<file path="src/rtl/fetch_basic_pkg.sv">
// Shared ISA constants for the fetch stage: reset PC and sequential PC stride.
package fetch_basic_pkg;
  localparam logic [31:0] c_rst_addr = 32'h0000_0200;
  localparam int unsigned c_pc_incr  = 32'd4;
endpackage

</file>
<file path="src/rtl/fetch_basic_if.sv">
// Fetch-stage handshake bundle: memory request/response, F->D delivery and redirect.
interface fetch_basic_if #(
  parameter int p_addr_bits = 32,
  parameter int p_inst_bits = 32
);
  logic                   mem_req_val;
  logic                   mem_req_rdy;
  logic [p_addr_bits-1:0] mem_req_addr;
  logic                   mem_resp_val;
  logic                   mem_resp_rdy;
  logic [p_inst_bits-1:0] mem_resp_data;
  logic                   d_val;
  logic                   d_rdy;
  logic [p_inst_bits-1:0] d_inst;
  logic [p_addr_bits-1:0] d_pc;
  logic                   squash;
  logic [p_addr_bits-1:0] branch_target;

  modport master (
    output mem_req_val, mem_req_addr, mem_resp_rdy, d_val, d_inst, d_pc,
    input  mem_req_rdy, mem_resp_val, mem_resp_data, d_rdy, squash, branch_target
  );

  modport slave (
    input  mem_req_val, mem_req_addr, mem_resp_rdy, d_val, d_inst, d_pc,
    output mem_req_rdy, mem_resp_val, mem_resp_data, d_rdy, squash, branch_target
  );
endinterface

</file>
<file path="src/rtl/fetch_basic_pc_queue.sv">
// Small FIFO holding the PCs of live memory requests; clear wins over a same-cycle push.
module fetch_pc_queue #(
  parameter type t_entry = logic [31:0],
  parameter int  p_depth = 2
) (
  input  logic                     clk,
  input  logic                     rst,
  input  logic                     push,
  input  t_entry                   push_data,
  input  logic                     pop,
  input  logic                     clear,
  output t_entry                   head,
  output logic [$clog2(p_depth):0] count
);
  localparam int p_ptr_bits = (p_depth > 1) ? $clog2(p_depth) : 1;

  t_entry                   mem_r [p_depth];
  logic [p_ptr_bits-1:0]    rd_ptr_r;
  logic [p_ptr_bits-1:0]    wr_ptr_r;
  logic [$clog2(p_depth):0] count_r;

  function automatic logic [p_ptr_bits-1:0] ptr_inc(input logic [p_ptr_bits-1:0] p);
    if (p == p_ptr_bits'(p_depth - 1)) return '0;
    else return p + p_ptr_bits'(1);
  endfunction

  // Storage, pointers and occupancy.
  always_ff @(posedge clk) begin
    if (rst || clear) begin
      rd_ptr_r <= '0;
      wr_ptr_r <= '0;
      count_r  <= '0;
    end else begin
      if (push) begin
        mem_r[wr_ptr_r] <= push_data;
        wr_ptr_r        <= ptr_inc(wr_ptr_r);
      end
      if (pop) begin
        rd_ptr_r <= ptr_inc(rd_ptr_r);
      end
      if (push && !pop) count_r <= count_r + ($clog2(p_depth)+1)'(1);
      else if (pop && !push) count_r <= count_r - ($clog2(p_depth)+1)'(1);
      else count_r <= count_r;
    end
  end

  assign head  = mem_r[rd_ptr_r];
  assign count = count_r;
endmodule

</file>
<file path="src/rtl/fetch_basic.sv">
// In-order single-issue fetch: sequential PCs, in-order response pairing,
// and squash redirect that discards every response still in flight.
module fetch_basic_checker #(
  parameter int p_max_in_flight = 2
) (
  input logic                             clk,
  input logic                             rst,
  input logic                             resp_val,
  input logic [$clog2(p_max_in_flight):0] q_count,
  input logic [$clog2(p_max_in_flight):0] drop_cnt
);
  // Responses need a matching request; occupancy never exceeds the window.
  always @(posedge clk) begin
    if (!rst) begin
      assert (!(resp_val && q_count == '0 && drop_cnt == '0))
        else $error("fetch_basic: response with nothing in flight");
      assert (({1'b0, q_count} + {1'b0, drop_cnt}) <= ($clog2(p_max_in_flight)+2)'(p_max_in_flight))
        else $error("fetch_basic: in-flight count exceeds limit");
    end
  end
endmodule

module fetch_basic
  import fetch_basic_pkg::*;
#(
  parameter int               p_addr_bits     = 32,
  parameter int               p_inst_bits     = 32,
  parameter logic [31:0]      p_rst_addr      = c_rst_addr,
  parameter int               p_max_in_flight = 2
) (
  input logic          clk,
  input logic          rst,
  fetch_basic_if.master bus
);
  localparam int p_cnt_bits = $clog2(p_max_in_flight) + 1;

  logic [p_addr_bits-1:0] pc_r;
  logic [p_cnt_bits-1:0]  drop_cnt_r;
  logic [p_cnt_bits-1:0]  q_count_s;
  logic [p_addr_bits-1:0] q_head_s;
  logic [p_cnt_bits:0]    live_s;
  logic                   dropping_s;
  logic                   req_val_s;
  logic                   req_xfer_s;
  logic                   resp_rdy_s;
  logic                   resp_xfer_s;
  logic                   d_val_s;
  logic                   pop_s;

  // Issue, response and squash muxing; squash overrides everything but reset.
  always_comb begin
    live_s     = {1'b0, q_count_s} + {1'b0, drop_cnt_r};
    dropping_s = (drop_cnt_r != '0);
    req_val_s  = 1'b0;
    resp_rdy_s = 1'b0;
    d_val_s    = 1'b0;
    if (rst) begin
      req_val_s  = 1'b0;
    end else if (bus.squash) begin
      resp_rdy_s = 1'b1;
    end else begin
      req_val_s = (live_s < (p_cnt_bits+1)'(p_max_in_flight));
      if (dropping_s) begin
        resp_rdy_s = 1'b1;
      end else begin
        d_val_s    = bus.mem_resp_val;
        resp_rdy_s = bus.d_rdy;
      end
    end
    req_xfer_s  = req_val_s & bus.mem_req_rdy;
    resp_xfer_s = resp_rdy_s & bus.mem_resp_val;
    pop_s       = resp_xfer_s & ~dropping_s & ~bus.squash;
  end

  // PC register and count of stale responses still owed by memory.
  always_ff @(posedge clk) begin
    if (rst) begin
      pc_r       <= p_addr_bits'(p_rst_addr);
      drop_cnt_r <= '0;
    end else if (bus.squash) begin
      pc_r       <= bus.branch_target;
      drop_cnt_r <= drop_cnt_r + q_count_s - p_cnt_bits'(resp_xfer_s);
    end else begin
      if (req_xfer_s) pc_r <= pc_r + p_addr_bits'(c_pc_incr);
      if (resp_xfer_s && dropping_s) drop_cnt_r <= drop_cnt_r - p_cnt_bits'(1);
    end
  end

  fetch_pc_queue #(
    .t_entry (logic [p_addr_bits-1:0]),
    .p_depth (p_max_in_flight)
  ) u_pc_queue (
    .clk       (clk),
    .rst       (rst),
    .push      (req_xfer_s),
    .push_data (pc_r),
    .pop       (pop_s),
    .clear     (bus.squash),
    .head      (q_head_s),
    .count     (q_count_s)
  );

  assign bus.mem_req_val  = req_val_s;
  assign bus.mem_req_addr = pc_r;
  assign bus.mem_resp_rdy = resp_rdy_s;
  assign bus.d_val        = d_val_s;
  assign bus.d_inst       = bus.mem_resp_data;
  assign bus.d_pc         = q_head_s;

`ifndef SYNTHESIS
  fetch_basic_checker #(.p_max_in_flight(p_max_in_flight)) u_chk (
    .clk      (clk),
    .rst      (rst),
    .resp_val (bus.mem_resp_val),
    .q_count  (q_count_s),
    .drop_cnt (drop_cnt_r)
  );

  function automatic string line_trace();
    string s;
    if (bus.d_val && bus.d_rdy) begin
      s = $sformatf("%h", bus.d_pc);
    end else begin
      s = "";
      for (int i = 0; i < (p_addr_bits + 3) / 4; i++) s = {s, " "};
    end
    return s;
  endfunction
`endif
endmodule

</file>
<file path="src/flat_wrapper.sv">
// flat-port wrapper written by rule: the top's interface ports become plain ports
module fetch_basic_flat import fetch_basic_pkg::*;
#(
  parameter int               p_addr_bits     = 32,
  parameter int               p_inst_bits     = 32,
  parameter logic [31:0]      p_rst_addr      = c_rst_addr,
  parameter int               p_max_in_flight = 2
)
  (clk, rst, bus_mem_req_val, bus_mem_req_addr, bus_mem_resp_rdy, bus_d_val, bus_d_inst, bus_d_pc, bus_mem_req_rdy, bus_mem_resp_val, bus_mem_resp_data, bus_d_rdy, bus_squash, bus_branch_target);
  fetch_basic_if #(.p_addr_bits(p_addr_bits), .p_inst_bits(p_inst_bits)) bus_i ();
  input logic clk;
  input logic rst;
  output wire logic [$bits(bus_i.mem_req_val)-1:0] bus_mem_req_val;
  output wire logic [$bits(bus_i.mem_req_addr)-1:0] bus_mem_req_addr;
  output wire logic [$bits(bus_i.mem_resp_rdy)-1:0] bus_mem_resp_rdy;
  output wire logic [$bits(bus_i.d_val)-1:0] bus_d_val;
  output wire logic [$bits(bus_i.d_inst)-1:0] bus_d_inst;
  output wire logic [$bits(bus_i.d_pc)-1:0] bus_d_pc;
  input wire logic [$bits(bus_i.mem_req_rdy)-1:0] bus_mem_req_rdy;
  input wire logic [$bits(bus_i.mem_resp_val)-1:0] bus_mem_resp_val;
  input wire logic [$bits(bus_i.mem_resp_data)-1:0] bus_mem_resp_data;
  input wire logic [$bits(bus_i.d_rdy)-1:0] bus_d_rdy;
  input wire logic [$bits(bus_i.squash)-1:0] bus_squash;
  input wire logic [$bits(bus_i.branch_target)-1:0] bus_branch_target;
  assign bus_mem_req_val = bus_i.mem_req_val;
  assign bus_mem_req_addr = bus_i.mem_req_addr;
  assign bus_mem_resp_rdy = bus_i.mem_resp_rdy;
  assign bus_d_val = bus_i.d_val;
  assign bus_d_inst = bus_i.d_inst;
  assign bus_d_pc = bus_i.d_pc;
  assign bus_i.mem_req_rdy = bus_mem_req_rdy;
  assign bus_i.mem_resp_val = bus_mem_resp_val;
  assign bus_i.mem_resp_data = bus_mem_resp_data;
  assign bus_i.d_rdy = bus_d_rdy;
  assign bus_i.squash = bus_squash;
  assign bus_i.branch_target = bus_branch_target;
  fetch_basic #(.p_addr_bits(p_addr_bits), .p_inst_bits(p_inst_bits), .p_rst_addr(p_rst_addr), .p_max_in_flight(p_max_in_flight)) u_core (.clk(clk), .rst(rst), .bus(bus_i));
endmodule
</file>
<file path="config.mk">
export PLATFORM = ihp-sg13g2
export DESIGN_NAME = fetch_basic_flat
export DESIGN_NICKNAME = d
export VERILOG_FILES = /design/src/rtl/fetch_basic_pkg.sv /design/src/rtl/fetch_basic_if.sv /design/src/rtl/fetch_basic_pc_queue.sv /design/src/rtl/fetch_basic.sv /design/src/flat_wrapper.sv
export SDC_FILE = /design/constraint.sdc
export NUM_CORES = 1
export LEC_CHECK = 0
export ABC_AREA = 1
export BUFFER_PORTS_ARGS = -buffer_cell sg13g2_buf_2
export CAP_MARGIN = 20
export CORE_ASPECT_RATIO = 0.7
export CORE_MARGIN = 25
export CORE_UTILIZATION = 53
export DETAILED_ROUTE_END_ITERATION = 16
export HOLD_SLACK_MARGIN = 0.05
export PLACE_DENSITY_LB_ADDON = 0.2
export SYNTH_ARGS = -nofsm -noshare
export SYNTH_HDL_FRONTEND = slang
export SYNTH_SLANG_ARGS = --single-unit
</file>
<file path="constraint.sdc">
create_clock -name clk -period 2.69 [get_ports clk]
set_input_delay 0.538 -clock clk [delete_from_list [all_inputs] [get_ports clk]]
set_output_delay 0.538 -clock clk [all_outputs]
set_load 0.05 [all_outputs]
</file>
=== Yosys cells after proc, flatten, opt, wreduce, memory -nomap -nowiden ===
Memories as Yosys holds them, arrays and structs flattened. A register that Yosys moved wholly into a read port is not among the register bits.
Index checks and enable logic that the tools add are counted.

* Memories kept: 1
* Bits of input ports: 70
* Memory bits (writable): 64
* Output and inout port bits: 99
* Flip-flop bits (word level): 38

{| class="wikitable"
|+ Memories
! memory !! words !! width !! read ports !! clocked after memory_dff !! write ports !! RTL line !! RTL
|-
| u_core.u_pc_queue.mem_r || 2 || 32 || 1 || 1 || 1 || fetch_basic_pc_queue.sv:17 || <nowiki>t_entry mem_r [p_depth];</nowiki>
|}

* Mux-type cells: 21
* Bitwise logic cells: 6
* Reduce and logical (&&, ||, !) cells: 10
* Magnitude comparators: 1
* Add/subtract/negate cells: 9

{| class="wikitable"
|+ Operators by type and width
! cell !! count
|-
| 32-bit 2-to-1 mux || 2
|-
| 32-bit by 3-bit adder with 32-bit output, second input constant || 1
|-
| 1-bit 2-to-1 mux || 15
|-
| 2-bit 2-to-1 mux || 4
|-
| 2-bit nonzero test || 4
|-
| 1-bit AND || 4
|-
| 2-bit by 1-bit subtractor with 2-bit output, second input constant || 2
|-
| 2-bit by 2-bit adder with 3-bit output || 1
|-
| 1-bit logical AND || 3
|-
| 3-bit by 2-bit less-than comparator with 1-bit output, second input constant || 1
|-
| 1-bit adder, second input constant || 2
|-
| 2-bit by 1-bit adder with 2-bit output, second input constant || 1
|-
| 2-bit adder || 1
|-
| 1-bit zero test || 2
|-
| 1-bit inverter || 2
|-
| 2-bit by 1-bit subtractor with 2-bit output || 1
|-
| 1-bit logical OR || 1
|}

=== Depth between registers and ports, before layout ===
Gate-level depths: netlist of run 1.

* Depth in word-level cells: 10
* Gate-level depth with buffers: 15
* Gate-level depth less buffers: 15

=== Modules after synthesis ===
Synthesis of run 1 repeated with hierarchy kept, for this count alone.

* Cell total of the unflattened synthesis: 591
* Area total of the unflattened synthesis: 9,448.4 µm²

{| class="wikitable"
|+ Modules (own cells, without submodules)
! module !! sequential area each (µm²) !! cells an instance !! instances !! area an instance (µm²)
|-
| fetch_pc_queue || 3,380.2 || 303 || 1 || 5,568.4
|-
| fetch_basic || 1,665.6 || 288 || 1 || 3,880.0
|}

=== Worst setup path after synthesis of run 1 ===
No wires, ideal clock.

* Kind: reg-to-reg
* Start: register u_core.pc_r[4], in the netlist u_core.bus.mem_req_addr[4]
* End: register u_core.pc_r[30], in the netlist u_core.bus.mem_req_addr[30]
* Data required time: 2.564 ns
* Slack: 0.140 ns
* Arrival: 2.424 ns
* Period minus slack after synthesis: 2.550 ns
* Cell stages (with the launch flop): 16
* Path buffers: 0
* Cells stage by stage: dfrbpq_1 -> nand3_1 -> nor3_2 -> nand4_1 -> nor3_2 -> nand4_1 -> nor3_2 -> nand4_1 -> nor3_2 -> nand4_1 -> nor2_2 -> nand2_2 -> nor2b_1 -> nand2b_1 -> nand3_1 -> a21oi_1

* Word-level cells in the longest chain between the ends: 3

{| class="wikitable"
|+ Ends and longest elaborated chain
! what !! RTL line !! RTL
|-
| start, declared || fetch_basic.sv:37 || <nowiki>logic [p_addr_bits-1:0] pc_r;</nowiki>
|-
| start signal, assigned || fetch_basic.sv:78 || <nowiki>pc_r <= p_addr_bits'(p_rst_addr);</nowiki>
|-
| start signal, assigned || fetch_basic.sv:81 || <nowiki>pc_r <= bus.branch_target;</nowiki>
|-
| start signal, assigned || fetch_basic.sv:84 || <nowiki>if (req_xfer_s) pc_r <= pc_r + p_addr_bits'(c_pc_incr);</nowiki>
|-
| 32-bit by 3-bit adder with 32-bit output || fetch_basic.sv:84 ||
|-
| 32-bit 2-to-1 mux || fetch_basic.sv:84 ||
|-
| 32-bit 2-to-1 mux || fetch_basic.sv:80 || <nowiki>end else if (bus.squash) begin</nowiki>
|}

Every way passes these cells. The select of a mux whose other input is x is not followed.
A chain may end at the register's enable or synchronous reset.

=== Worst setup path in the final report of run 1 ===
Same ends and word-level chain as after synthesis.

==> run metrics, run 1 <==
Combinational Power Share=0.125; highest clock rate=392 MHz; switching pwr=0.000879 W; PostCTS Resize Cnt=0; Post-DP Area=0.0109 mm²; Row Count=28; GR Util All Layers=0.0807; Crit Path Max Fanout=5; GRT Residual Overflow=0; Cell variety after synth=24; cts hold-fix bufs=0; clock power share=0.317; Mapped Area=0.00925 mm²; ANT cells=0; Tot Pwr=0.00426 W; mean post-synth cell area=16.1 µm²; CP Data Required Time=2.86 ns; max-cap violations=0; Rel. slew slack=0.882; antenna violations before repair=0; Via density=5.54; Max Root-Sink Buffers=2; sequential power share=0.558; GP Congestion=0.490; startpoint types=flip-flop; WL Metal2=11.3 mm; DIE WIDTH=208 µm; Die H=161 µm; Critical Path AT=2.71 ns; register area share after synthesis=0.545; worst clock skew=0.00473 ns; CTS tree=done; Ys Warns=1; Iteration-0 DRC Markers=325; DRC viols=0; vias in the first global route=4521; total number of vias=4441; Worst-Skew Late Latency=0.30 ns; H-tree levels=4; Syn Inst Count=573; DPL Wire Length=16.0 mm; Cell Pwr Density=362 mW/mm²; total placed cells including tap cells=763; Die ar.=0.0334 mm²; commonest non-fill, non-tap cell in the layout=buf_2; crit-path max cell delay=0.23 ns; Metal4 wire length=496 µm; period utilization=0.948; final setup fails=0; drt pass-1 iters=4; layout cell share with drive strength beyond 1=0.171; pin count of the biggest net entering global routing=17; fin cells=801; Peak VDD IR=7590 µV; Post-DRT Antenna Nets=0; sw frac=0.206; Port Buf Inserts=104; most frequent cells in the layout=108 x buf_2, 103 x dfrbpq_1, 103 x tiehi; Hold Vio Cnt, Final=0; Pins Over Slew Limit=0; Setup CP Type=flip-flop to flip-flop; Worst-Margin Slew=0.296 ns; Hold Path Class=flip-flop to flip-flop; Largest delay share family, worst path=simple AND/OR/NAND/NOR gates; WL Metal3=8.37 mm; run status=finished with violations; slowest library cell on the worst path=dfrbpq_1; average wire per standard cell=25.1 µm; Critical Path, Cell by Cell=nand3_1, nor3_2, nand4_1, nor3_2, nand4_1, nor3_2, nand4_1, buf_4, nor3_2, nand4_1, buf_4, nor2_2, nand2_2, nor2b_1, nand2b_1, nand3_1, a21oi_1; slack of the worst reg-to-reg path=0.14 ns; clk root buf=buf_8; CP bufs+invs=2; Synth Register Bits=103; internal power=0.00338 W; Hold Slack=0.291 ns; Core ar.=0.0167 mm²; initial core utilization=0.555; Total Wirelength=20.1 mm; # Taps=0; Layout Nets=864; CTS buffer count=17; Syn-to-layout area delta=27.0%; setup TNS=0 ns; Worst Setup End Kind=flip-flop; Clk pin slew, worst setup/hold paths=0.03 ns; max-fanout violation count=1; post-route cell area=0.0118 mm²; failing checks=max-fanout violations; leak pwr=373 nW; first-pass GRT wire length=30.6 mm; IO Pins=169; CTS Sinks=103; clock period minus worst slack=2.55 ns
state kept, by name, summed over array words and instances, names as in the netlist, named ones only:
name / cells
u_core.u_pc_queue.count: 2
u_core.drop_cnt_r: 2
u_core.u_pc_queue.mem_r: 64
u_core.u_pc_queue.rd_ptr_r: 1
u_core.u_pc_queue.wr_ptr_r: 1
u_core.bus.mem_req_addr: 32
worst reg2reg max path: cells and delay by family, from the launching register on:
family          cells  stage delay (ns)
compound gates      1             0.08
buf+inv             2             0.24
flops               1             0.23
simple gates       14             1.88
stage by stage:
stage	util	setup WS [ns]
global placement	0.651	0.163
floorplan	-	0.140
global route	0.705	-0.0154
detailed placement	0.651	-0.0483
CTS	0.700	0.0249
finish	0.705	0.141
final cells by class:
| cell class | instances | area (µm²) |
|---|---|---|
| tie cells | 103 | 748 |
| multi-input cells | 355 | 3450 |
| flip-flops and latches | 103 | 5050 |
| repair buffers | 165 | 1440 |
| clock buffers | 17 | 749 |
| clock inverters | 9 | 49.0 |
| fillers | 808 | 4910 |
| inverters | 49 | 267 |
power by group through the flow:
stage | clock, W | combinational (W) | sequential (W)
finish | 0.00135 | 0.000531 | 0.00238
global route | 0.00144 | 0.000581 | 0.00239
CTS | 0.00137 | 0.000535 | 0.00238
detailed placement | 0 | 0.000531 | 0.00239
global placement | 0 | 0.000521 | 0.00238
floorplan | 0 | 0.000381 | 0.00241
kinds of logic (layout without fill, tap and decap cells):
| group | count (synthesis) | count (layout) | synth area share |
|---|---|---|---|
| AOI/OAI and AO/OA | 139 | 139 | 0.144 |
| xor gates and xnor gates | 6 | 6 | 0.00941 |
| and+or+nand+nor | 178 | 178 | 0.157 |
| muxes | 32 | 32 | 0.0628 |
| DFF | 103 | 103 | 0.545 |
| buffers and inverters | 114 | 240 | 0.0806 |
| other | 1 | 103 | 0.000784 |
per-layer routing:
metal	track usage	up-vias	share of wire
Metal3	0.121	124	0.42
Metal2	0.209	1991	0.56
Metal5	0	-	0
Metal4	0.00209	0	0.025
Metal1	-	2326	-
timing repair:
action                     CTS  global route
pin swaps                    1             6
hold endpoints to repair     0             0
setup endpoints to repair    2             7
setup buffers                2            10
worst paths after layout:
kind / cells after the start / to / startpoint
setup / recovery: 17 / u_core.bus.mem_req_addr[30] / u_core.bus.mem_req_addr[4]
setup reg to reg: 17 / u_core.bus.mem_req_addr[30] / u_core.bus.mem_req_addr[4]
hold / removal: 2 / u_core.u_pc_queue.mem_r[0][2] / u_core.u_pc_queue.mem_r[0][2]
hold reg to reg: 2 / u_core.u_pc_queue.mem_r[0][2] / u_core.u_pc_queue.mem_r[0][2]
synthesized netlist by cell type:
cell,number,area share
xor2_1,1,0.0016
inv_1,49,0.029
a221oi_1,5,0.0078
nor3_2,5,0.0088
nor2_1,52,0.041
dfrbpq_1,103,0.55
xnor2_1,5,0.0078
nor3_1,4,0.0039
nand4_1,5,0.0059
nor2_2,1,0.0012
nand2_1,74,0.058
o21ai_1,41,0.040
mux2_1,32,0.063
a21oi_1,68,0.067
and3_1,2,0.0027
nand3b_1,3,0.0041
nor2b_1,1,0.00098
a22oi_1,25,0.029
tiehi,1,0.00078
nand2_2,1,0.0012
buf_1,64,0.050
nand3_1,28,0.027
nand2b_1,2,0.0020
buf_4,1,0.0016
No activity file was read; power rests on OpenSTA's default activity.
==> inputs of run 2 (changes only) <==
Settings changed: ABC_AREA 1 to not set, CORE_UTILIZATION 53 to 54.
==> run 2 against run 1 <==
  * Largest cell class unchanged
  * Register-to-register slack gained 0.87 ns
  * Final cell count decreased by 8.0%
  * Setup slack gained 0.63 ns
  * Critical endpoint is now bus_d_pc[23]
  * Highest routed layer unchanged
  * Routed wire length rose by 3.9%
  * The flow still finishes with violations (max-fanout violations)
  * Power down 3.0%
==> run metrics, run 2 <==
first-pass GRT wire length=32.0 mm (was 30.6 mm); failing checks=max-fanout violations (unchanged); slowest library cell on the worst path=buf_1 (was dfrbpq_1); xor/xnor share of the synthesized area=0.0101 (was 0.00941); max-fanout violation count=1 (unchanged); count leader, synth=dfrbpq_1 (unchanged); Iteration-0 DRC Markers=293 (was 325); area occupied by multi-input gates=0.00414 mm² (was 0.00345 mm²); Synth Register Bits=103 (unchanged); period utilization=0.715 (was 0.948); Worst-Margin Slew=0.363 ns (was 0.296 ns); CTS Sinks=103 (unchanged); drt pass-1 iters=4 (unchanged); most flop-heavy register=u_core.u_pc_queue.mem_r (unchanged); Syn Inst Count=539 (was 573); WL Metal3=9.19 mm (was 8.37 mm); antenna violations before repair=0 (unchanged); register area share after synthesis=0.501 (was 0.545); Post-synth top cells=103 x dfrbpq_1, 94 x mux2_1, 52 x buf_1 (was 103 x dfrbpq_1, 74 x nand2_1, 68 x a21oi_1); Crit Path Max Fanout=8 (was 5); FF+latch area=0.00505 mm² (unchanged); CTS buffer count=17 (unchanged); Rel. slew slack=0.855 (was 0.882); Core ar.=0.0178 mm² (was 0.0167 mm²); layout cell share with drive strength beyond 1=0.175 (was 0.171); slack of the worst reg-to-reg path=1.01 ns (was 0.14 ns); Post-DRT Antenna Nets=0 (unchanged); switching pwr=0.000815 W (was 0.000879 W); Peak VDD IR=2880 µV (was 7590 µV); run status=finished with violations (unchanged); Via density=5.90 (was 5.54); worst clock skew=0.00405 ns (was 0.00473 ns); Cell variety after synth=33 (was 24); setup TNS=0 ns (unchanged); total placed cells including tap cells=711 (was 763); commonest non-fill, non-tap cell in the layout=buf_2 (unchanged); Total Wirelength=20.9 mm (was 20.1 mm); Mapped Area=0.0101 mm² (was 0.00925 mm²); cts hold-fix bufs=0 (unchanged); Worst Hold Path EP=u_core.u_pc_queue.mem_r[1][24] (was u_core.u_pc_queue.mem_r[0][2]); fin cells=737 (was 801); final setup fails=0 (unchanged); clock period minus worst slack=1.92 ns (was 2.55 ns); Worst-Skew Late Latency=0.30 ns (about the same); hold path start=u_core.u_pc_queue.mem_r[1][24] (was u_core.u_pc_queue.mem_r[0][2]); Synth Flop Type=dfrbpq_1 (unchanged); highest clock rate=520 MHz (was 392 MHz); Critical Path AT=1.38 ns (was 2.71 ns); GR Util All Layers=0.0806 (was 0.0807); sequential power share=0.555 (was 0.558); CTS tree=done (unchanged); post-synthesis compound-gate area fraction=0.0806 (was 0.144); Cell Pwr Density=342 mW/mm² (was 362 mW/mm²); r2r startpoint=u_core.bus.mem_req_addr[4] (unchanged); sw frac=0.197 (was 0.206); WL Metal2=11.2 mm (was 11.3 mm); DPL Wire Length=16.7 mm (was 16.0 mm); Post-DP Area=0.0113 mm² (was 0.0109 mm²); leak pwr=436 nW (was 373 nW); DIE WIDTH=213 µm (was 208 µm); PostCTS Resize Cnt=0 (unchanged); post-route cell area=0.0121 mm² (was 0.0118 mm²); crit-path max cell delay=0.27 ns (was 0.23 ns); GRT Residual Overflow=0 (unchanged); # Taps=0 (unchanged); GP Congestion=0.523 (was 0.490); reg2reg end=u_core.bus.mem_req_addr[28] (was u_core.bus.mem_req_addr[30]); multiplexer area fraction after synthesis=0.175 (was 0.0628); clk root buf=buf_8 (unchanged); area share of the largest cell type after synthesis=0.501 (was 0.545); Worst Setup End Kind=primary output (was flip-flop); setup ws final=0.768 ns (was 0.141 ns); Synth area leaders=dfrbpq_1 50%, mux2_1 17%, buf_1 3.7% (was dfrbpq_1 55%, a21oi_1 6.7%, mux2_1 6.3%); startpoint types=flip-flop (unchanged); Ys Warns=1 (unchanged); Critical Path, Cell by Cell=buf_1, buf_1, mux2_1, buf_2 (was nand3_1, nor3_2, nand4_1, nor3_2, nand4_1, nor3_2, nand4_1, buf_4, nor3_2, nand4_1, buf_4, nor2_2, nand2_2, nor2b_1, nand2b_1, nand3_1, a21oi_1); vias in the first global route=4509 (was 4521); Die ar.=0.0350 mm² (was 0.0334 mm²); Clk pin slew, worst setup/hold paths=0.03 ns (about the same); Yosys top cell by area=dfrbpq_1 (unchanged); Combinational Power Share=0.120 (was 0.125); max reg flops=64 (unchanged); Syn-to-layout area delta=19.9% (was 27.0%); total number of vias=4347 (was 4441); Port Buf Inserts=104 (unchanged); worst reg2reg path depth=6 (was 17); mean post-synth cell area=18.7 µm² (was 16.1 µm²); pin count of the biggest net entering global routing=17 (unchanged); internal power=0.00332 W (was 0.00338 W); initial core utilization=0.565 (was 0.555); RSZ-0062 raised after global routing=no; Metal4 wire length=563 µm (was 496 µm); Post-CTS Repair Setup Buffers=0 (was 2); Layout Nets=800 (was 864); CP Data Required Time=2.15 ns (was 2.86 ns); clock power share=0.325 (was 0.317); Hold Vio Cnt, Final=0 (unchanged); ANT cells=0 (unchanged); Hold Path Depth=2 (unchanged); average wire per standard cell=28.4 µm (was 25.1 µm); Hold Path Class=flip-flop to flip-flop (unchanged); simple-gate share of the synthesized area=0.145 (was 0.157); H-tree levels=4 (unchanged); Tot Pwr=0.00413 W (was 0.00426 W); most frequent CP cell=buf_1; IO Pins=169 (unchanged); Setup CP Type=flip-flop to primary output (was flip-flop to flip-flop); Row Count=29 (was 28); Die H=164 µm (was 161 µm); main combinational cell family by area after synthesis=multiplexers (was simple AND/OR/NAND/NOR gates); pre-CTS setup slack=0.723 ns (was -0.0483 ns); DRC viols=0 (unchanged); Pins Over Slew Limit=0 (unchanged); Max Root-Sink Buffers=2 (unchanged); max-cap violations=0 (unchanged); most frequent cells in the layout=105 x buf_2, 103 x dfrbpq_1, 103 x tiehi (was 108 x buf_2, 103 x dfrbpq_1, 103 x tiehi); # fillers=853 (was 808)
[run 2: changes by cell type after synthesis, sizes merged, moves of 10 or more]
cell    previous run  this run
buf               65        84
nor4               0        14
nand2b             2        16
nand2             75        35
a21oi             68        38
a22oi             25        15
mux2              32        97
inv               49         7
o21ai             41        23
nor2              53        20
nand3             28        18
nor2b              1        12
[run 2: cell families after synthesis]
| family | count (synthesis) |
|---|---|
| buffers and inverters | 91 |
| xor gates and xnor gates | 7 |
| and+or+nand+nor | 157 |
| other | 1 |
| muxes | 97 |
| DFF | 103 |
| AOI/OAI and AO/OA | 83 |
[run 2: through the flow]
stage	hold WS, ns	util
2_1_floorplan	0.262	-
3_3_place_gp	0.272	0.633
3_5_place_dp	0.276	0.633
4_1_cts	0.284	0.677
5_1_grt	0.292	0.677
6_report	0.282	0.677
[run 2: worst max path at each step]
stage,to,slack (ns)
6_report,bus_d_pc[23],0.77
5_1_grt,bus_d_pc[25],0.65
4_1_cts,bus_d_pc[25],0.72
3_5_place_dp,u_core.bus.mem_req_addr[22],0.72
3_3_place_gp,u_core.bus.mem_req_addr[19],0.82
2_1_floorplan,u_core.bus.mem_req_addr[11],1.08
[run 2: layer usage]
layer,GRT usage,part of all wire
Metal2,0.204,0.53
Metal5,0,0
Metal4,0.000128,0.027
Metal3,0.127,0.44
[run 2: critical path: cells and delay by family (launching register included)]
family   cells  cell delay, ns
flops        1            0.22
mux          1            0.22
buf+inv      3            0.65
[run 2: cell type report]
type                    instances  share of cell area
repair buffers                154               0.108
inverters                       7             0.00315
clock buffers                  17              0.0620
tie cells                     103              0.0619
flip-flops and latches        103               0.418
clock inverters                 9             0.00405
multi-input cells             344               0.343
[run 2: power by group through the flow]
stage	registers [W]	clock network [W]	logic (W)
final	0.00229	0.00134	0.000495
after global routing	0.00230	0.00143	0.000537
after CTS	0.00229	0.00137	0.000501
after detailed placement	0.00231	0	0.000498
after global placement	0.00231	0	0.000491
after floorplan	0.00233	0	0.000385
==> inputs of run 3 (changes only) <==
Clock period 2.69 ns to 1.9 ns, I/O delays scaled along.
==> run 3 against run 2 <==
  * The flow still finishes with violations (max-fanout violations)
  * Final cell count rose by 0.27%
  * Sequential power rose by 41%
  * Clock skew hardly changed
  * Core utilization up 0.19 points
  * Register-to-register slack worse by 0.64 ns
  * Worst hold slack got worse by 0.036 ns
  * Sequential share of layout area is 0.12 points lower
  * Critical endpoint is now bus_d_pc[30]
  * Die area is the same
  * Largest power group unchanged
==> run metrics, run 3 (synthesis gave the netlist of run 2 again) <==
Post-CTS Repair Setup Buffers=0 (unchanged); Worst-Skew Late Latency=0.30 ns (about the same); Hold Vio Cnt, Final=0 (unchanged); Tot Pwr=0.00587 W (was 0.00413 W); Rel. slew slack=0.866 (was 0.855); WL Metal3=9.29 mm (was 9.19 mm); most frequent cells in the layout=112 x buf_2, 103 x dfrbpq_1, 103 x tiehi (was 105 x buf_2, 103 x dfrbpq_1, 103 x tiehi); H-tree levels=4 (unchanged); GP Congestion=0.516 (was 0.523); sequential power share=0.553 (was 0.555); # fillers=868 (was 853); max-cap violations=0 (unchanged); total number of vias=4351 (was 4347); CTS tree=done (unchanged); # Taps=0 (unchanged); pin count of the biggest net entering global routing=17 (unchanged); CTS buffer count=17 (unchanged); drt pass-1 iters=4 (unchanged); failing checks=max-fanout violations (unchanged); Syn-to-layout area delta=20.3% (was 19.9%); Port Buf Inserts=104 (unchanged); Cell Pwr Density=484 mW/mm² (was 342 mW/mm²); PostCTS Resize Cnt=0 (unchanged); first-pass GRT wire length=32.6 mm (was 32.0 mm); layout cell share with drive strength beyond 1=0.185 (was 0.175); GRT Residual Overflow=0 (unchanged); Via density=5.89 (was 5.90); Worst-Margin Slew=0.335 ns (was 0.363 ns); clk root buf=buf_8 (unchanged); max-fanout violation count=1 (unchanged); most flop-heavy register=u_core.u_pc_queue.mem_r (unchanged); setup ws final=0.187 ns (was 0.768 ns); pre-CTS setup slack=0.223 ns (was 0.723 ns); Pins Over Slew Limit=0 (unchanged); antenna violations before repair=0 (unchanged); cts hold-fix bufs=0 (unchanged); period utilization=0.901; Max Root-Sink Buffers=2 (unchanged); CTS Sinks=103 (unchanged); Row Count=29 (unchanged); commonest non-fill, non-tap cell in the layout=buf_2 (unchanged); DRC viols=0 (unchanged); Crit Path Max Fanout=8 (unchanged); switching pwr=0.00117 W (was 0.000815 W); worst clock skew=0.00370 ns (was 0.00405 ns); Die H=164 µm (unchanged); clock period minus worst slack=1.71 ns; max reg flops=64 (unchanged); RSZ-0062 raised after global routing=no (unchanged); Peak VDD IR=32800 µV (was 2880 µV); internal power=0.00470 W (was 0.00332 W); GR Util All Layers=0.0822 (was 0.0806); CP Data Required Time=1.52 ns (was 2.15 ns); IO Pins=169 (unchanged); clock power share=0.327 (was 0.325); initial core utilization=0.565 (unchanged); Iteration-0 DRC Markers=275 (was 293); ANT cells=0 (unchanged); Layout Nets=802 (was 800); Hold Path Class=primary input to flip-flop (was flip-flop to flip-flop); final setup fails=0 (unchanged); WL Metal2=11.4 mm (was 11.2 mm); DPL Wire Length=17.2 mm (was 16.7 mm); sw frac=0.200 (was 0.197); Post-DRT Antenna Nets=0 (unchanged); Combinational Power Share=0.120 (about the same); Hold Slack=0.246 ns (was 0.282 ns); vias in the first global route=4687 (was 4509); Total Wirelength=21.4 mm (was 20.9 mm); Core ar.=0.0178 mm² (unchanged); highest clock rate=584 MHz; Critical Path AT=1.33 ns (was 1.38 ns); setup TNS=0 ns (unchanged); run status=finished with violations (unchanged); Metal4 wire length=704 µm (was 563 µm); Clk pin slew, worst setup/hold paths=0.03 ns (about the same); average wire per standard cell=29.0 µm (was 28.4 µm); Worst Setup End Kind=primary output (unchanged); DIE WIDTH=213 µm (unchanged); slack of the worst reg-to-reg path=0.37 ns (was 1.01 ns); leak pwr=429 nW (was 436 nW); startpoint types=flip-flop (unchanged); Setup CP Type=flip-flop to primary output (unchanged); Die ar.=0.0350 mm² (unchanged)
## run 3: changes by cell type in the layout (fill, tap and decap cells not counted)
cell and delta:
buf_2 +7, buf_4 +1, buf_1 -6
## run 3: layout make-up
type | count | area [µm²] | share of cell area
sequential | 103 | 5050 | 0.416
multi-input combinational | 344 | 4140 | 0.342
timing repair buffer | 156 | 1340 | 0.111
clock buffer | 17 | 749 | 0.0618
tie | 103 | 748 | 0.0617
clock inverter | 9 | 49.0 | 0.00404
inverter | 7 | 38.1 | 0.00314
## run 3: per-layer routing
metal   track usage  vias up  part of all wire
Metal1            -     2228                 -
Metal2        0.204     1987              0.53
Metal3        0.130      134              0.43
Metal4      0.00345        2             0.033
Metal5            0        -          0.000047
## run 3: worst max-delay path, stage by stage, from the launching register on
cell and delay [ns]:
dfrbpq_1 0.38, buf_1 0.29, mux2_1 0.22, buf_2 0.14
## run 3: stage by stage
step                      cell area [µm²]  std cells  utilization
after global routing                12100        739        0.679
after floorplan                     10800        641            -
after global placement              11300        713        0.635
final                               12100        739        0.679
after detailed placement            11300        713        0.635
after CTS                           12100        739        0.679
## run 3: path summary, 6_finish.rpt
path	from	endpoint	cells after the start
worst max-delay path	flip-flop	bus_d_pc[30]	3
worst min-delay path	rst	u_core.bus.mem_req_addr[8]	2
worst max register to register	u_core.bus.mem_req_addr[10]	u_core.bus.mem_req_addr[26]	5
worst min register to register	u_core.u_pc_queue.mem_r[0][30]	u_core.u_pc_queue.mem_r[0][30]	2
## run 3: power by group through the flow
stage / clock network, W / registers (W) / logic (W)
after floorplan: 0 / 0.00330 / 0.000545
after global placement: 0 / 0.00326 / 0.000697
after detailed placement: 0 / 0.00327 / 0.000707
after CTS: 0.00195 / 0.00324 / 0.000712
after global routing: 0.00204 / 0.00326 / 0.000760
final: 0.00192 / 0.00324 / 0.000705
